`config.mk`:
```
export PLATFORM = asap7
export DESIGN_NAME = fifo_rr_scheduler_flat
export DESIGN_NICKNAME = d
export VERILOG_FILES = /design/src/rtl/fifo_rr_scheduler_if.sv /design/src/rtl/fifo_rr_scheduler.sv /design/src/flat_wrapper.sv
export SDC_FILE = /design/constraint.sdc
export NUM_CORES = 1
export LEC_CHECK = 0
export BUFFER_PORTS_ARGS = -buffer_cell BUFx4_ASAP7_75t_R
export CAP_MARGIN = 0
export CORE_MARGIN = 1.5
export CORE_UTILIZATION = 35
export CORNER = WC
export CTS_BUF_LIST = BUFx8_ASAP7_75t_R
export DETAILED_ROUTE_END_ITERATION = 6
export HOLD_SLACK_MARGIN = 12.0
export PLACE_DENSITY = 0.6
export SYNTH_ARGS = -nofsm -noshare
export SYNTH_HDL_FRONTEND = slang
export SYNTH_SLANG_ARGS = --single-unit
export TNS_END_PERCENT = 100
```
`constraint.sdc`:
```
# times in ps, capacitances in fF
create_clock -name clk -period 380 [get_ports clk]
set_input_delay 76 -clock clk [delete_from_list [all_inputs] [get_ports clk]]
set_output_delay 76 -clock clk [all_outputs]
set_load 0.5 [all_outputs]
```
`src/rtl/fifo_rr_scheduler_if.sv`:
```
// Handshake bundle between fifo_rr_scheduler and its source fifos / downstream consumer.
// master: the scheduler side. slave: the environment (source fifos plus consumer).
interface fifo_rr_scheduler_if #(
  parameter int unsigned NUM_REQ    = 4,
  parameter int unsigned DATA_WIDTH = 8
);
  localparam int unsigned SRC_WIDTH = $clog2(NUM_REQ);

  logic [NUM_REQ-1:0]            req_empty;
  logic [NUM_REQ*DATA_WIDTH-1:0] req_data;
  logic [NUM_REQ-1:0]            req_pop;
  logic                          out_valid;
  logic                          out_ready;
  logic [DATA_WIDTH-1:0]         out_data;
  logic [SRC_WIDTH-1:0]          out_src;

  modport master (
    input  req_empty, req_data, out_ready,
    output req_pop, out_valid, out_data, out_src
  );

  modport slave (
    output req_empty, req_data, out_ready,
    input  req_pop, out_valid, out_data, out_src
  );
endinterface

```
`src/rtl/fifo_rr_scheduler.sv`:
```
// Round-robin read scheduler: pops one word at a time from NUM_REQ source fifos and presents
// it on a valid/ready port tagged with its source index. One word is outstanding at a time.
// Optional feature macro: FIFO_SCHED_BURST_EN (keep the grant for up to BURST_LEN pops).
module fifo_rr_scheduler #(
  parameter int unsigned NUM_REQ    = 4,
  parameter int unsigned DATA_WIDTH = 8,
  parameter int unsigned BURST_LEN  = 4
) (
  input  logic                clk,
  input  logic                rst,
  fifo_rr_scheduler_if.master bus,
  output logic                busy
);
  localparam int unsigned SrcW = $clog2(NUM_REQ);

  if (NUM_REQ < 2 || BURST_LEN < 1) begin : gen_param_check
    $error("fifo_rr_scheduler: NUM_REQ must be >= 2 and BURST_LEN >= 1");
  end

  typedef enum logic [1:0] {StIdle, StPop, StCapt, StSend} state_e;

  state_e                state_q;
  logic [SrcW-1:0]       rr_ptr_q;
  logic [NUM_REQ-1:0]    req_pop_q;
  logic                  out_valid_q;
  logic [DATA_WIDTH-1:0] out_data_q;
  logic [SrcW-1:0]       out_src_q;

  logic                  grant_found;
  logic [SrcW-1:0]       grant_idx;
  logic [NUM_REQ-1:0]    grant_onehot;
  logic [NUM_REQ-1:0]    ptr_onehot;
  logic [DATA_WIDTH-1:0] sel_data;
  logic                  burst_ok;

`ifdef FIFO_SCHED_BURST_EN
  localparam int unsigned CntW = $clog2(BURST_LEN + 1);
  logic [CntW-1:0] burst_cnt_q;
`endif

  // Round-robin search starting just after the last grant; wraps at NUM_REQ-1.
  always_comb begin
    int unsigned idx;
    grant_found  = 1'b0;
    grant_idx    = '0;
    grant_onehot = '0;
    ptr_onehot   = '0;
    for (int unsigned k = 1; k <= NUM_REQ; k++) begin
      idx = (32'(rr_ptr_q) + k) % NUM_REQ;
      if (!grant_found && !bus.req_empty[idx]) begin
        grant_found = 1'b1;
        grant_idx   = idx[SrcW-1:0];
      end
    end
    grant_onehot[grant_idx] = 1'b1;
    ptr_onehot[rr_ptr_q]    = 1'b1;
  end

  // Word from the currently granted fifo and burst continuation decision.
  always_comb begin
    sel_data = bus.req_data[32'(rr_ptr_q)*DATA_WIDTH +: DATA_WIDTH];
`ifdef FIFO_SCHED_BURST_EN
    burst_ok = !bus.req_empty[rr_ptr_q] && (32'(burst_cnt_q) < BURST_LEN - 1);
`else
    burst_ok = 1'b0;
`endif
  end

  // Scheduler FSM with registered pop and output-port state.
  always_ff @(posedge clk or posedge rst) begin
    if (rst) begin
      state_q     <= StIdle;
      rr_ptr_q    <= SrcW'(NUM_REQ - 1);
      req_pop_q   <= '0;
      out_valid_q <= 1'b0;
      out_data_q  <= '0;
      out_src_q   <= '0;
`ifdef FIFO_SCHED_BURST_EN
      burst_cnt_q <= '0;
`endif
    end else begin
      unique case (state_q)
        StIdle: begin
          if (grant_found) begin
            req_pop_q <= grant_onehot;
            rr_ptr_q  <= grant_idx;
            state_q   <= StPop;
          end
        end
        StPop: begin
          // The fifo registers the popped word at this edge.
          req_pop_q <= '0;
          state_q   <= StCapt;
        end
        StCapt: begin
          out_data_q  <= sel_data;
          out_src_q   <= rr_ptr_q;
          out_valid_q <= 1'b1;
          state_q     <= StSend;
        end
        StSend: begin
          if (bus.out_ready) begin
            out_valid_q <= 1'b0;
            if (burst_ok) begin
              // Keep the grant: re-pop the same fifo, pointer unchanged.
              req_pop_q <= ptr_onehot;
              state_q   <= StPop;
`ifdef FIFO_SCHED_BURST_EN
              burst_cnt_q <= burst_cnt_q + 1'b1;
`endif
            end else begin
`ifdef FIFO_SCHED_BURST_EN
              burst_cnt_q <= '0;
`endif
              if (grant_found) begin
                req_pop_q <= grant_onehot;
                rr_ptr_q  <= grant_idx;
                state_q   <= StPop;
              end else begin
                state_q <= StIdle;
              end
            end
          end
        end
        default: state_q <= StIdle;
      endcase
    end
  end

  assign bus.req_pop   = req_pop_q;
  assign bus.out_valid = out_valid_q;
  assign bus.out_data  = out_data_q;
  assign bus.out_src   = out_src_q;
  assign busy          = (state_q != StIdle);

endmodule

```
`src/flat_wrapper.sv`:
```
// flat-port wrapper written by rule: the top's interface ports become plain ports
module fifo_rr_scheduler_flat 
#(
  parameter int unsigned NUM_REQ    = 4,
  parameter int unsigned DATA_WIDTH = 8,
  parameter int unsigned BURST_LEN  = 4
)
  (clk, rst, busy, bus_req_empty, bus_req_data, bus_out_ready, bus_req_pop, bus_out_valid, bus_out_data, bus_out_src);
  fifo_rr_scheduler_if #(.NUM_REQ(NUM_REQ), .DATA_WIDTH(DATA_WIDTH)) bus_i ();
  input  logic clk;
  input  logic rst;
  output logic busy;
  input wire logic [$bits(bus_i.req_empty)-1:0] bus_req_empty;
  input wire logic [$bits(bus_i.req_data)-1:0] bus_req_data;
  input wire logic [$bits(bus_i.out_ready)-1:0] bus_out_ready;
  output wire logic [$bits(bus_i.req_pop)-1:0] bus_req_pop;
  output wire logic [$bits(bus_i.out_valid)-1:0] bus_out_valid;
  output wire logic [$bits(bus_i.out_data)-1:0] bus_out_data;
  output wire logic [$bits(bus_i.out_src)-1:0] bus_out_src;
  assign bus_i.req_empty = bus_req_empty;
  assign bus_i.req_data = bus_req_data;
  assign bus_i.out_ready = bus_out_ready;
  assign bus_req_pop = bus_i.req_pop;
  assign bus_out_valid = bus_i.out_valid;
  assign bus_out_data = bus_i.out_data;
  assign bus_out_src = bus_i.out_src;
  fifo_rr_scheduler #(.NUM_REQ(NUM_REQ), .DATA_WIDTH(DATA_WIDTH), .BURST_LEN(BURST_LEN)) u_core (.clk(clk), .rst(rst), .bus(bus_i), .busy(busy));
endmodule
```
Yosys cells after proc, flatten, opt, wreduce, memory -nomap -nowiden
Index checks and enable logic that the tools add are counted.
{"block": "word_totals", "ff_bits": 19, "output_inout_bits": 16}
{"block": "op_classes", "add_sub_neg": 4, "n_lt_le_gt_ge": 6, "n_eq_ne": 5, "shifts": 1, "mux": 30, "n_reduce_logical": 18}
{"op": "indexed part select 32 x 6 -> 8 bit", "count": 1}
{"op": "two-way mux 2 bit", "count": 8}
{"op": "< comparator 2 x 3 -> 1 bit, second input constant", "count": 5}
{"op": "one-hot mux 4 bit (3 select lines)", "count": 1}
{"op": "two-way mux 1 bit", "count": 11}
{"op": "binary-select mux 1 bit (select 2 bit)", "count": 4}
{"op": "two-way mux 4 bit", "count": 2}
{"op": "one-hot mux 2 bit (4 select lines)", "count": 1}
{"op": "AND reduction 2 bit", "count": 4}
{"op": "nonzero test 2 bit", "count": 3}
{"op": "logical NOT 1 bit", "count": 5}
{"op": "adder 2 x 1 -> 2 bit, second input constant", "count": 2}
{"op": "adder 2 bit, second input constant", "count": 2}
{"op": "== test 2 bit, second input constant", "count": 2}
{"op": "logical AND 1 bit", "count": 4}
{"op": "one-hot mux 2 bit (2 select lines)", "count": 1}
{"op": "nonzero test 3 bit", "count": 1}
{"op": "demux 1 bit (select 2 bit)", "count": 1}
{"op": "== test 2 x 1 -> 1 bit, second input constant", "count": 1}
{"op": ">= comparator 2 x 1 -> 1 bit, second input constant", "count": 1}
{"op": "logical NOT 2 bit", "count": 1}
{"op": "!= test 2 x 1 -> 1 bit, second input constant", "count": 1}
{"op": "!= test 2 bit, second input constant", "count": 1}
{"op": "one-hot mux 1 bit (2 select lines)", "count": 1}

Longest topological paths before layout
Gate-level depths: netlist of the first run.
{"block": "depth", "ltp_word": 19, "mapped_depth": 6, "depth_no_buf": 4}

Worst setup path after synthesis of the first run
Ideal clock, no wire load.
{"block": "synth_timing", "path_type": "reg-to-reg", "start": "register u_core.state_q[0]", "end": "register u_core.req_pop_q[2] (netlist: u_core.bus.req_pop[2])", "arrival_ps": 288.8, "t_required_ps": 339.8, "slack_ps": 50.9, "stages_incl_launch_ff": 5, "path_buffers": 0, "cell_sequence": "DFFASRHQNx1 INVx2 AO21x1 OR4x1 OAI22x1"}
{"block": "synth_via", "elab_chain_len": 3, "word_cells_on_any_way": 7, "cone_classes": "eq/ne: 3; mux: 1; reduce/logical: 3"}
{"element": "from (decl)", "line": "fifo_rr_scheduler.sv:22", "rtl": "state_e state_q;"}
{"element": "from (signal assigned)", "line": "fifo_rr_scheduler.sv:72", "rtl": "state_q <= StIdle;"}
{"element": "from (signal assigned)", "line": "fifo_rr_scheduler.sv:87", "rtl": "state_q <= StPop;"}
{"element": "from (signal assigned)", "line": "fifo_rr_scheduler.sv:93", "rtl": "state_q <= StCapt;"}
{"element": "== test 2 bit (tied with other cells)", "line": "fifo_rr_scheduler.sv:82", "rtl": "unique case (state_q)"}
{"element": "!= test 2 bit (no line) or nonzero test 3 bit (tied branches)"}
{"element": "AND reduction 2 bit (no line)"}
{"element": "to (signal assigned)", "line": "fifo_rr_scheduler.sv:85", "rtl": "req_pop_q <= grant_onehot;"}
{"element": "to (signal assigned)", "line": "fifo_rr_scheduler.sv:106", "rtl": "req_pop_q <= ptr_onehot;"}
{"element": "to (signal assigned)", "line": "fifo_rr_scheduler.sv:116", "rtl": "req_pop_q <= grant_onehot;"}
{"element": "to (decl)", "line": "fifo_rr_scheduler.sv:24", "rtl": "logic [NUM_REQ-1:0] req_pop_q;"}
Several ways; a longest one is shown, not always the timed one.
A chain may end at the register's enable or synchronous reset.

Worst setup path in the final report of the first run
{"block": "layout_timing", "start": "register u_core.rr_ptr_q[1]", "end": "register u_core.req_pop_q[1] (netlist: u_core.bus.req_pop[1])"}
{"block": "layout_via", "elab_chain_len": 19, "word_cells_on_any_way": 36, "cone_classes": "add/sub: 4; order compare: 2; mux: 21; reduce/logical: 9"}
{"element": "from (decl)", "line": "fifo_rr_scheduler.sv:23", "rtl": "logic [SrcW-1:0] rr_ptr_q;"}
{"element": "from (signal assigned)", "line": "fifo_rr_scheduler.sv:73", "rtl": "rr_ptr_q <= SrcW'(NUM_REQ - 1);"}
{"element": "from (signal assigned)", "line": "fifo_rr_scheduler.sv:86", "rtl": "rr_ptr_q <= grant_idx;"}
{"element": "from (signal assigned)", "line": "fifo_rr_scheduler.sv:117", "rtl": "rr_ptr_q <= grant_idx;"}
{"element": "adder 2 bit", "line": "fifo_rr_scheduler.sv:49", "rtl": "idx = (32'(rr_ptr_q) + k) % NUM_REQ;"}
{"element": "binary-select mux 1 bit (select 2 bit)", "line": "fifo_rr_scheduler.sv:50", "rtl": "if (!grant_found && !bus.req_empty[idx]) begin"}
{"element": "two-way mux 1 bit (not written as such)", "line": "fifo_rr_scheduler.sv:50"}
{"element": "logical NOT 1 bit", "line": "fifo_rr_scheduler.sv:50"}
{"element": "logical AND 1 bit", "line": "fifo_rr_scheduler.sv:50"}
{"element": "two-way mux 1 bit", "line": "fifo_rr_scheduler.sv:50"}
{"element": "logical NOT 1 bit", "line": "fifo_rr_scheduler.sv:50"}
{"element": "logical AND 1 bit", "line": "fifo_rr_scheduler.sv:50"}
{"element": "[3 not listed]"}
{"element": "two-way mux 2 bit", "line": "fifo_rr_scheduler.sv:50"}
{"element": "< comparator 2 x 3 -> 1 bit (not written as such) or >= comparator 2 x 1 -> 1 bit (tied branches)", "line": "fifo_rr_scheduler.sv:55", "rtl": "grant_onehot[grant_idx] = 1'b1;"}
{"element": "logical AND 1 bit (not written as such)", "line": "fifo_rr_scheduler.sv:55"}
{"element": "two-way mux 1 bit (not written as such)", "line": "fifo_rr_scheduler.sv:55"}
{"element": "demux 1 bit (select 2 bit)", "line": "fifo_rr_scheduler.sv:55"}
{"element": "two-way mux 4 bit (*)", "line": "fifo_rr_scheduler.sv:84, fifo_rr_scheduler.sv:115"}
{"element": "two-way mux 4 bit", "line": "fifo_rr_scheduler.sv:102", "rtl": "if (bus.out_ready) begin"}
{"element": "one-hot mux 4 bit (3 select lines) (*)", "line": "fifo_rr_scheduler.sv:82"}
Every way passes the cells marked *; elsewhere a longest branch is shown, timed or not. The select of a mux whose other input is x is not followed.

==> flow_summary.json, run 1 <==
{
  "status": "completed",
  "area_growth_pct": 44.42,
  "syn_area_sq_um": 18.44,
  "layout_common_cells": "54 x BUFx4, 36 x INVx1, 22 x NAND2x1",
  "worstSetupPathType": "flip-flop to flip-flop",
  "clock_skew_ps": 2.307,
  "yosys_warnings": 1,
  "synth-seq-cells": 19,
  "crit_required_ps": 416,
  "path_buf_inv": 1,
  "die_w_um": 10.26,
  "worstPathMaxFanout": 10,
  "vias": 1568,
  "cts_tree": "built",
  "maxSlewViolCount": 0,
  "p_per_area_mw_per_mm2": 11610,
  "syn-instance-count": 148,
  "power.leakage_uw": 0.2715,
  "dp_hpwl_um": 389.7,
  "clock-sinks": 19,
  "wirelength_um": 448,
  "avgRoutedWirePerCell_um": 1.629,
  "crit_slowest_cell": "DFFASRHQNx1",
  "hold_viol": 0,
  "grt_pass1_vias": 1609,
  "drive_gt1_share_pct": 41.26,
  "cts_buffer_depth": 2,
  "crit_family": "compound AO/OA/AOI/OAI gates",
  "p_sw_uw": 112.7,
  "grt_pass1_wl_um": 719,
  "cp-start-kind": "flip-flop",
  "finalPower_uw": 309.3,
  "cts_root_buffer": "BUFx8",
  "ant_nets": 0,
  "synth_cell_type_count": 22,
  "placed_cell_area_sq_um": 26.05,
  "internal_power_uw": 196.4,
  "period_needed_ps": 361.4,
  "port_buffers": 54,
  "setup_slack_ps": 18.58,
  "dp_slack_ps": 18.45,
  "diodes": 0,
  "num_rows": 26,
  "fin_setup_tns_ps": 0,
  "htreeDepth": 1,
  "cp-end-kind": "flip-flop",
  "drtPass1Iterations": 2,
  "routed-wl-m4_um": 36,
  "slowest_delay_ps": 127,
  "arrival_ps": 398,
  "viasPerCell": 5.702,
  "fmax_mhz": 2767,
  "hold_path.class": "input port to async pin",
  "grt_setup_unrepaired": "false",
  "slew_headroom_pct": 53.59,
  "final_util_pct": 52.44,
  "comb_power_share_pct": 57.6,
  "cts_hold_buf": 0,
  "grt.total_usage_pct": 5.485,
  "worstMarginPinSlew_ps": 148.5,
  "worstPathCellList": "INVx1 > AO221x1 > AO21x1 > AO22x2",
  "wl_m2_um": 134,
  "ios": 55,
  "avgSynthCellArea_sq_um": 0.1246,
  "mostFrequentLayoutCell": "BUFx4",
  "design_area_sq_um": 26.64,
  "cts-buffers-inserted": 3,
  "coreArea_sq_um": 50.80,
  "nets": 263,
  "seq_power_share_pct": 30.5,
  "gp_congestion": 0.5195,
  "p_sw_share_pct": 36.42,
  "clk_latency_ps": 63,
  "wl_m3_um": 229,
  "die_h_um": 10.26,
  "finalCritPeriodShare_pct": 95.11,
  "drt_iter0_drc": 31,
  "cts.repair.resized": 0,
  "start_util_pct": 36.31,
  "yosysSeqAreaShare_pct": 39.05,
  "vdd_drop_max_uv": 2504,
  "post_cts.repair.setup_buffers": 0,
  "fill_cells": 285,
  "clkTransAtPathRegs_ps": 22,
  "grt_max_degree": 28,
  "drc": 0,
  "die_area_sq_um": 105.2,
  "cap_violations": 0,
  "clockPowerShare_pct": 11.9,
  "setup-violations-final": 0,
  "grt_overflow": 0
}
final timing paths:
kind / to / startpoint / cells after the start / slack [ps]
setup / recovery: u_core.bus.req_pop[1] / u_core.rr_ptr_q[1] / 4 / 19
setup reg to reg: u_core.bus.req_pop[1] / u_core.rr_ptr_q[1] / 4 / 19
hold / removal: u_core.state_q[1] / rst / 2 / 59
max in group asynchronous: u_core.bus.out_data[1] / rst / 3 / 207
hold reg to reg: u_core.bus.out_data[4] / u_core.bus.out_data[4] / 1 / 82
min in group clk: u_core.bus.out_valid / bus_out_ready / 3 / 66
through the flow:
stage	std cells	hold WS, ps
5_1_grt	275	62.64
6_report	275	58.74
3_5_place_dp	271	83.01
4_1_cts	275	61.11
2_1_floorplan	166	79.04
3_3_place_gp	271	82.38
power by group through the flow:
| stage | Combinational (uW) | Sequential, uW | Clock, uW |
|---|---|---|---|
| 2_1_floorplan | 135 | 90.8 | 0 |
| 4_1_cts | 180 | 94.7 | 37.6 |
| 3_3_place_gp | 179 | 94.8 | 0 |
| 3_5_place_dp | 180 | 95.7 | 0 |
| 6_report | 178 | 94.3 | 36.7 |
| 5_1_grt | 189 | 96.4 | 38.6 |
cell usage after synthesis:
| library cell | count | area (sq um) |
|---|---|---|
| INVx1 | 36 | 1.575 |
| NAND2x1 | 22 | 1.925 |
| DFFASRHQNx1 | 19 | 7.203 |
| OA211x2 | 18 | 2.100 |
| OAI21x1 | 9 | 1.050 |
| OR3x1 | 9 | 0.7873 |
| AO21x1 | 5 | 0.4374 |
| AOI21x1 | 5 | 0.5832 |
| OA21x2 | 4 | 0.4082 |
| BUFx2 | 3 | 0.2187 |
| AND2x2 | 2 | 0.1750 |
| AO221x1 | 2 | 0.2916 |
| AO22x2 | 2 | 0.2916 |
| BUFx3 | 2 | 0.1750 |
| BUFx6f | 2 | 0.2916 |
| OAI22x1 | 2 | 0.2916 |
| AND4x2 | 1 | 0.1166 |
| AO32x1 | 1 | 0.1166 |
| AOI221x1 | 1 | 0.2041 |
| INVx2 | 1 | 0.05832 |
| OR4x1 | 1 | 0.1021 |
| TIEHIx1 | 1 | 0.04374 |
state kept, by name, summed over array words and instances (netlist names):
name                  cells
u_core.bus.out_data       8
u_core.state_q            2
u_core.rr_ptr_q           2
u_core.bus.req_pop        4
u_core.bus.out_valid      1
u_core.bus.out_src        2
cell type report:
type,count,area [sq um],share of cell area (%)
Timing Repair Buffer,60,5.992,22.50
Tie cell,19,0.8311,3.120
Tap cell,52,1.516,5.692
Inverter,37,1.633,6.130
Sequential cell,19,7.203,27.04
Clock inverter,1,0.05832,0.2189
Multi-Input combinational cell,84,8.879,33.33
Clock buffer,3,0.5249,1.970
metal layers:
| layer | vias to the layer above | track usage [%] | part of all wire, % |
|---|---|---|---|
| M2 | 818 | 9.563 | 30 |
| M3 | 85 | 11.65 | 51 |
| M5 | 0 | 3.566 | 10 |
| M6 | 0 | 0 | 0 |
| M1 | 621 | - | - |
| M4 | 44 | 1.978 | 8.0 |
| M7 | - | 0 | 0 |
logic make-up after synthesis:
kind of cell	Yosys count	share of synthesized area, %
flip-flops	19	39.05
AO/OA/AOI/OAI	49	31.30
other	1	0.2372
AND/OR/NAND/NOR	35	16.84
buffers and inverters	44	12.57
No activity file was read; power rests on OpenSTA's default activity.
==> run 2: changes to the inputs <==
- REMOVE_ABC_BUFFERS: unset -> 1
==> run 2 against run 1 <==
  * Global-route usage fell by 0.27 points
  * Highest routed layer unchanged
  * Critical path type unchanged
  * Largest power group unchanged
  * Maximum frequency fell by 0.31%
  * Critical endpoint is now u_core.bus.out_data[7]
  * Via count rose by 0.89%
==> flow_summary.json, run 2 (synthesized netlist as in run 1, its figures left out) <==
{
  "die_area_sq_um": 105.2,
  "timing.rr.start": "u_core.rr_ptr_q[1]",
  "cts_hold_buf": 0,
  "cp-end-kind": "flip-flop",
  "worstPathCellList": "INVx1 > OA211x2 > OR3x1 > OAI21x1",
  "slew_headroom_pct": 63.57,
  "grt_pass1_wl_um": 693,
  "ios": 55,
  "die_w_um": 10.26,
  "wirelength_um": 428,
  "clk_latency_ps": 63,
  "ant_nets": 0,
  "grt_max_degree": 23,
  "power.leakage_uw": 0.2740,
  "final_util_pct": 52.78,
  "largest_reg_flops": 8,
  "coreArea_sq_um": 50.80,
  "clock-sinks": 19,
  "drtPass1Iterations": 3,
  "cp-start-kind": "flip-flop",
  "post_cts.repair.setup_buffers": 0,
  "start_util_pct": 36.31,
  "clock_skew_ps": 2.341,
  "rrSetupSlack_ps": 17,
  "avgRoutedWirePerCell_um": 1.545,
  "cts_root_buffer": "BUFx8",
  "status": "completed",
  "dp_hpwl_um": 373.3,
  "htreeDepth": 1,
  "finalPower_uw": 312.1,
  "vdd_drop_max_uv": 2736,
  "finalCritPeriodShare_pct": 95.41,
  "cap_violations": 0,
  "port_buffers": 54,
  "p_per_area_mw_per_mm2": 11640,
  "diodes": 0,
  "arrival_ps": 395,
  "worstSetupPathType": "flip-flop to flip-flop",
  "grt_pass1_vias": 1584,
  "grt.total_usage_pct": 5.214,
  "hold_viol": 0,
  "drc": 0,
  "period_needed_ps": 362.6,
  "mostFrequentLayoutCell": "BUFx4",
  "vias": 1582,
  "drive_gt1_share_pct": 41.78,
  "clkTransAtPathRegs_ps": 23,
  "layout_common_cells": "54 x BUFx4, 36 x INVx1, 22 x NAND2x1",
  "num_rows": 26,
  "grt_setup_unrepaired": "false",
  "setup-violations-final": 0,
  "crit_slowest_cell": "DFFASRHQNx1",
  "cts-buffers-inserted": 3,
  "hold_path.class": "input port to async pin",
  "crit_required_ps": 413,
  "cts.repair.resized": 0,
  "drt_iter0_drc": 25,
  "area_growth_pct": 45.37,
  "gp_congestion": 0.5061,
  "worstMarginPinSlew_ps": 116.6,
  "worstPathMaxFanout": 10,
  "cts_buffer_depth": 2,
  "viasPerCell": 5.711,
  "die_h_um": 10.26,
  "critical_path.startpoint": "u_core.rr_ptr_q[1]",
  "maxSlewViolCount": 0,
  "grt_overflow": 0,
  "fmax_mhz": 2758,
  "nets": 265,
  "cts_tree": "built",
  "slowest_delay_ps": 121
}
-- run 2: cell count changes in the layout (fill, tap and decap cells not counted) --
cell and delta:
BUFx2 +2, INVx2 -1, INVx4 +1
-- run 2: metal layers --
layer,global-route usage (%),wire length (um)
M7,0,0
M3,11.01,220
M4,1.741,31
M6,0,0
M5,3.402,38
M2,9.283,138
-- run 2: final cells by class --
type	count	area, sq um
Timing Repair Buffer	62	6.138
Clock inverter	1	0.08748
Tie cell	19	0.8311
Sequential cell	19	7.203
Inverter	37	1.633
Tap cell	52	1.516
Clock buffer	3	0.5249
Fill cell	298	23.98
Multi-Input combinational cell	84	8.879
-- run 2: critical path, delay by kind of cell, from the launching register on --
| family | cells | cell delay [ps] |
|---|---|---|
| AO/OA/AOI/OAI | 2 | 93 |
| buffers and inverters | 1 | 67 |
| flip-flops | 1 | 121 |
| AND/OR/NAND/NOR | 1 | 51 |
-- run 2: where the power goes --
group          switching [uW]  internal [uW]  total (uW)
Combinational            80.0           98.5         179
Clock                    16.1           22.1        38.2
Sequential               17.7           77.4        95.2
Total                     114            198         312
-- run 2: worst paths after layout --
check,endpoint,cells past startpoint
setup / recovery,u_core.bus.out_data[7],4
hold / removal,u_core.bus.out_data[2],2
setup reg to reg,u_core.bus.out_data[7],4
hold reg to reg,u_core.bus.out_data[5],1
max in group asynchronous,u_core.bus.out_src[0],3
min in group clk,u_core.bus.out_valid,3
-- run 2: through the flow --
step,area [sq um],setup WS (ps),setup TNS [ps],hold WS (ps),cells
2_1_floorplan,18.55,-119.3,-1116,79.04,159
3_3_place_gp,26.20,24.35,0,82.60,273
3_5_place_dp,26.20,16.76,0,82.62,273
4_1_cts,26.81,17.12,0,48.89,277
5_1_grt,26.81,2.011,0,49.53,277
6_report,26.81,17.45,0,47.65,277
==> run 3: changes to the inputs <==
- ABC_AREA: unset -> 1
- PLACE_DENSITY: 0.6 -> 0.58
==> run 3 against run 2 <==
  * The run now ends with setup timing unresolved
  * Synthesized area rose by 26%
  * Sequential power decreased by 11%
  * Setup slack got worse by 79 ps
  * Critical path depth grew 5
  * Routed wire length rose by 20%
  * Sequential share of layout area fell by 5.2 points
  * Clock power is 2% lower
  * Synthesized cell count increased by 26%
  * Final cell count up 23%
  * Critical path type unchanged
  * Largest cell class unchanged
==> flow_summary.json, run 3 <==
{
  "die_area_sq_um": 124.1,
  "grt_overflow": 0,
  "grt_setup_unrepaired": "true",
  "yosysSeqAreaShare_pct": 31.05,
  "grt_pass1_wl_um": 851,
  "diodes": 0,
  "crit_required_ps": 416,
  "regArea_sq_um": 7.203,
  "coreArea_sq_um": 63.42,
  "stdcell_count": 340,
  "arrival_ps": 478,
  "synth_top_area_cell": "DFFASRHQNx1",
  "wirelength_um": 513,
  "comb_power_share_pct": 74.8,
  "avgRoutedWirePerCell_um": 1.509,
  "cap_violations": 0,
  "synth-seq-cells": 19,
  "die_h_um": 11.14,
  "power.leakage_uw": 0.3677,
  "slowest_delay_ps": 106,
  "p_sw_share_pct": 43.42,
  "drt_iter0_drc": 33,
  "port_buffers": 54,
  "netlist_top_cells_count": "42 x OA21x2, 26 x INVx1, 19 x DFFASRHQNx1",
  "wl_m3_um": 239,
  "finalPower_uw": 487.2,
  "ios": 55,
  "mostFrequentLayoutCell": "BUFx4",
  "drc": 0,
  "crit_family": "simple AND/OR/NAND/NOR gates",
  "grt_pass1_vias": 1863,
  "cp-end-kind": "flip-flop",
  "maxSlewViolCount": 0,
  "dp_hpwl_um": 444.7,
  "vdd_drop_max_uv": 3630,
  "path_buf_inv": 1,
  "clock-sinks": 19,
  "async_flop_share_pct": 100.0,
  "fin_setup_tns_ps": -510.4,
  "cts_root_buffer": "BUFx8",
  "drtPass1Iterations": 2,
  "fmax_mhz": 2263,
  "worstSetupPathType": "flip-flop to flip-flop",
  "largest_reg_flops": 8,
  "clock_skew_ps": 2.333,
  "dp.cells": 334,
  "die_w_um": 11.14,
  "status": "finished, violations left",
  "hold_path.class": "input port to flip-flop",
  "area_growth_pct": 43.56,
  "clk_latency_ps": 63,
  "cts_buffer_depth": 2,
  "syn-instance-count": 186,
  "hold_viol": 0,
  "cp-start-kind": "flip-flop",
  "period_needed_ps": 441.9,
  "rrSetupSlack_ps": -62,
  "seq_power_share_pct": 17.5,
  "fill_cells": 388,
  "ant_nets": 0,
  "wl_m2_um": 201,
  "clockPowerShare_pct": 7.7,
  "routed-wl-m4_um": 31,
  "worstMarginPinSlew_ps": 146.5,
  "start_util_pct": 36.58,
  "p_sw_uw": 211.5,
  "multi_input_area_sq_um": 13.72,
  "vias": 1855,
  "num_rows": 29,
  "viasPerCell": 5.456,
  "syn_area_sq_um": 23.20,
  "synth_area_leaders": "DFFASRHQNx1 31%, OA21x2 18%, OAI21x1 8.5%",
  "nets": 322,
  "grt.total_usage_pct": 5.331,
  "setup_slack_ps": -61.89,
  "drive_gt1_share_pct": 51.77,
  "grt_max_degree": 18,
  "layout_common_cells": "54 x BUFx4, 42 x OA21x2, 26 x INVx1",
  "internal_power_uw": 275.3,
  "avgSynthCellArea_sq_um": 0.1247,
  "crit_slowest_cell": "DFFASRHQNx1",
  "cts-buffers-inserted": 3,
  "worstPathMaxFanout": 6,
  "htreeDepth": 1,
  "worstPathCellList": "BUFx3 > XOR2x2 > OAI21x1 > NAND2x1 > OA21x2 > NAND2x2 > NAND2x2 > NAND2x1 > NAND2x2",
  "highest_layer": "M5",
  "yosys_warnings": 1,
  "slew_headroom_pct": 54.22,
  "synthFlopType": "DFFASRHQNx1",
  "netlist.area_leader.share_pct": 31.05,
  "failed_checks": "setup timing",
  "synth_cell_type_count": 21,
  "finalCritPeriodShare_pct": 116.3,
  "setup-violations-final": 14,
  "p_per_area_mw_per_mm2": 14630,
  "whs_ps": 53.44,
  "path_common_cell": "NAND2x2",
  "dp_slack_ps": -67.54,
  "yosysMostFrequentCell": "OA21x2",
  "gp_congestion": 0.5260,
  "cts_tree": "built",
  "cts_hold_buf": 0,
  "clkTransAtPathRegs_ps": 23
}
## run 3: changes by cell type in the layout (fill, tap and decap cells not counted), moves of 7 or more
| cell | before | now |
|---|---|---|
| BUFx2 | 7 | 16 |
| AO21x1 | 5 | 14 |
| OA21x2 | 4 | 42 |
| NOR2x1 | 0 | 14 |
| OA211x2 | 18 | 0 |
| NAND2x2 | 0 | 7 |
| OAI21x1 | 9 | 17 |
| INVx1 | 36 | 26 |
| OR3x1 | 9 | 0 |
| BUFx3 | 0 | 10 |
| NAND2x1 | 22 | 15 |
## run 3: power by group through the flow
stage / Clock, uW / Sequential (uW) / Combinational, uW
after global placement: 0 / 85.7 / 355
after global routing: 39.7 / 86.6 / 386
after floorplan: 0 / 98.3 / 248
after detailed placement: 0 / 86.0 / 357
final: 37.5 / 85.2 / 364
after CTS: 38.1 / 85.4 / 368
## run 3: path summary, 6_finish.rpt
path	start	to	depth (start not counted)
hold reg to reg	u_core.bus.req_pop[3]	u_core.bus.req_pop[3]	1
min in group asynchronous	rst	u_core.bus.out_src[0]	2
setup / recovery	u_core.rr_ptr_q[0]	u_core.bus.req_pop[2]	9
hold / removal	bus_out_ready	u_core.bus.out_valid	3
max in group asynchronous	rst	u_core.bus.req_pop[3]	3
setup reg to reg	u_core.rr_ptr_q[0]	u_core.bus.req_pop[2]	9
## run 3: final cells by class
| cell class | count | area share, % |
|---|---|---|
| multi-input combinational | 128 | 41.20 |
| timing repair buffer | 83 | 23.91 |
| sequential | 19 | 21.63 |
| tap | 58 | 5.079 |
| inverter | 29 | 3.940 |
| tie | 19 | 2.496 |
| clock buffer | 3 | 1.576 |
| clock inverter | 1 | 0.1751 |
## run 3: cells by family (layout without fill, tap and decap cells)
kind of cell,Yosys count,in the layout,share of synthesized area (%)
AOI/OAI and AO/OA,80,80,36.20
and+or+nand+nor,46,46,20.74
buffers and inverters,38,116,10.43
DFF,19,19,31.05
xor gates and xnor gates,2,2,1.383
other,1,19,0.1886
## run 3: through the flow
stage | utilization (%) | cell area, sq um
after floorplan | - | 22.88
after global routing | 52.51 | 33.30
after detailed placement | 50.94 | 32.31
after CTS | 52.39 | 33.23
final | 52.51 | 33.30
after global placement | 50.94 | 32.31
## run 3: tightest hold or removal path, delay by kind of cell
kind	cells	cell delay, ps
simple gates	1	11
buf+inv	1	27
compound gates	1	26
## run 3: metal layers
layer	GRT usage, %	vias to the layer above
M4	1.331	38
M2	11.26	968
M1	-	778
M5	2.616	0
M3	10.68	71
M7	0	-
M6	0	0
## run 3: timing repair
| item | CTS | global route |
|---|---|---|
| pin swaps | 10 | 3 |
| gates resized for setup | 6 | 0 |
| setup buffers | 1 | 1 |
| endpoints found under the setup margin | 15 | 14 |
| hold endpoints to repair | 0 | 0 |
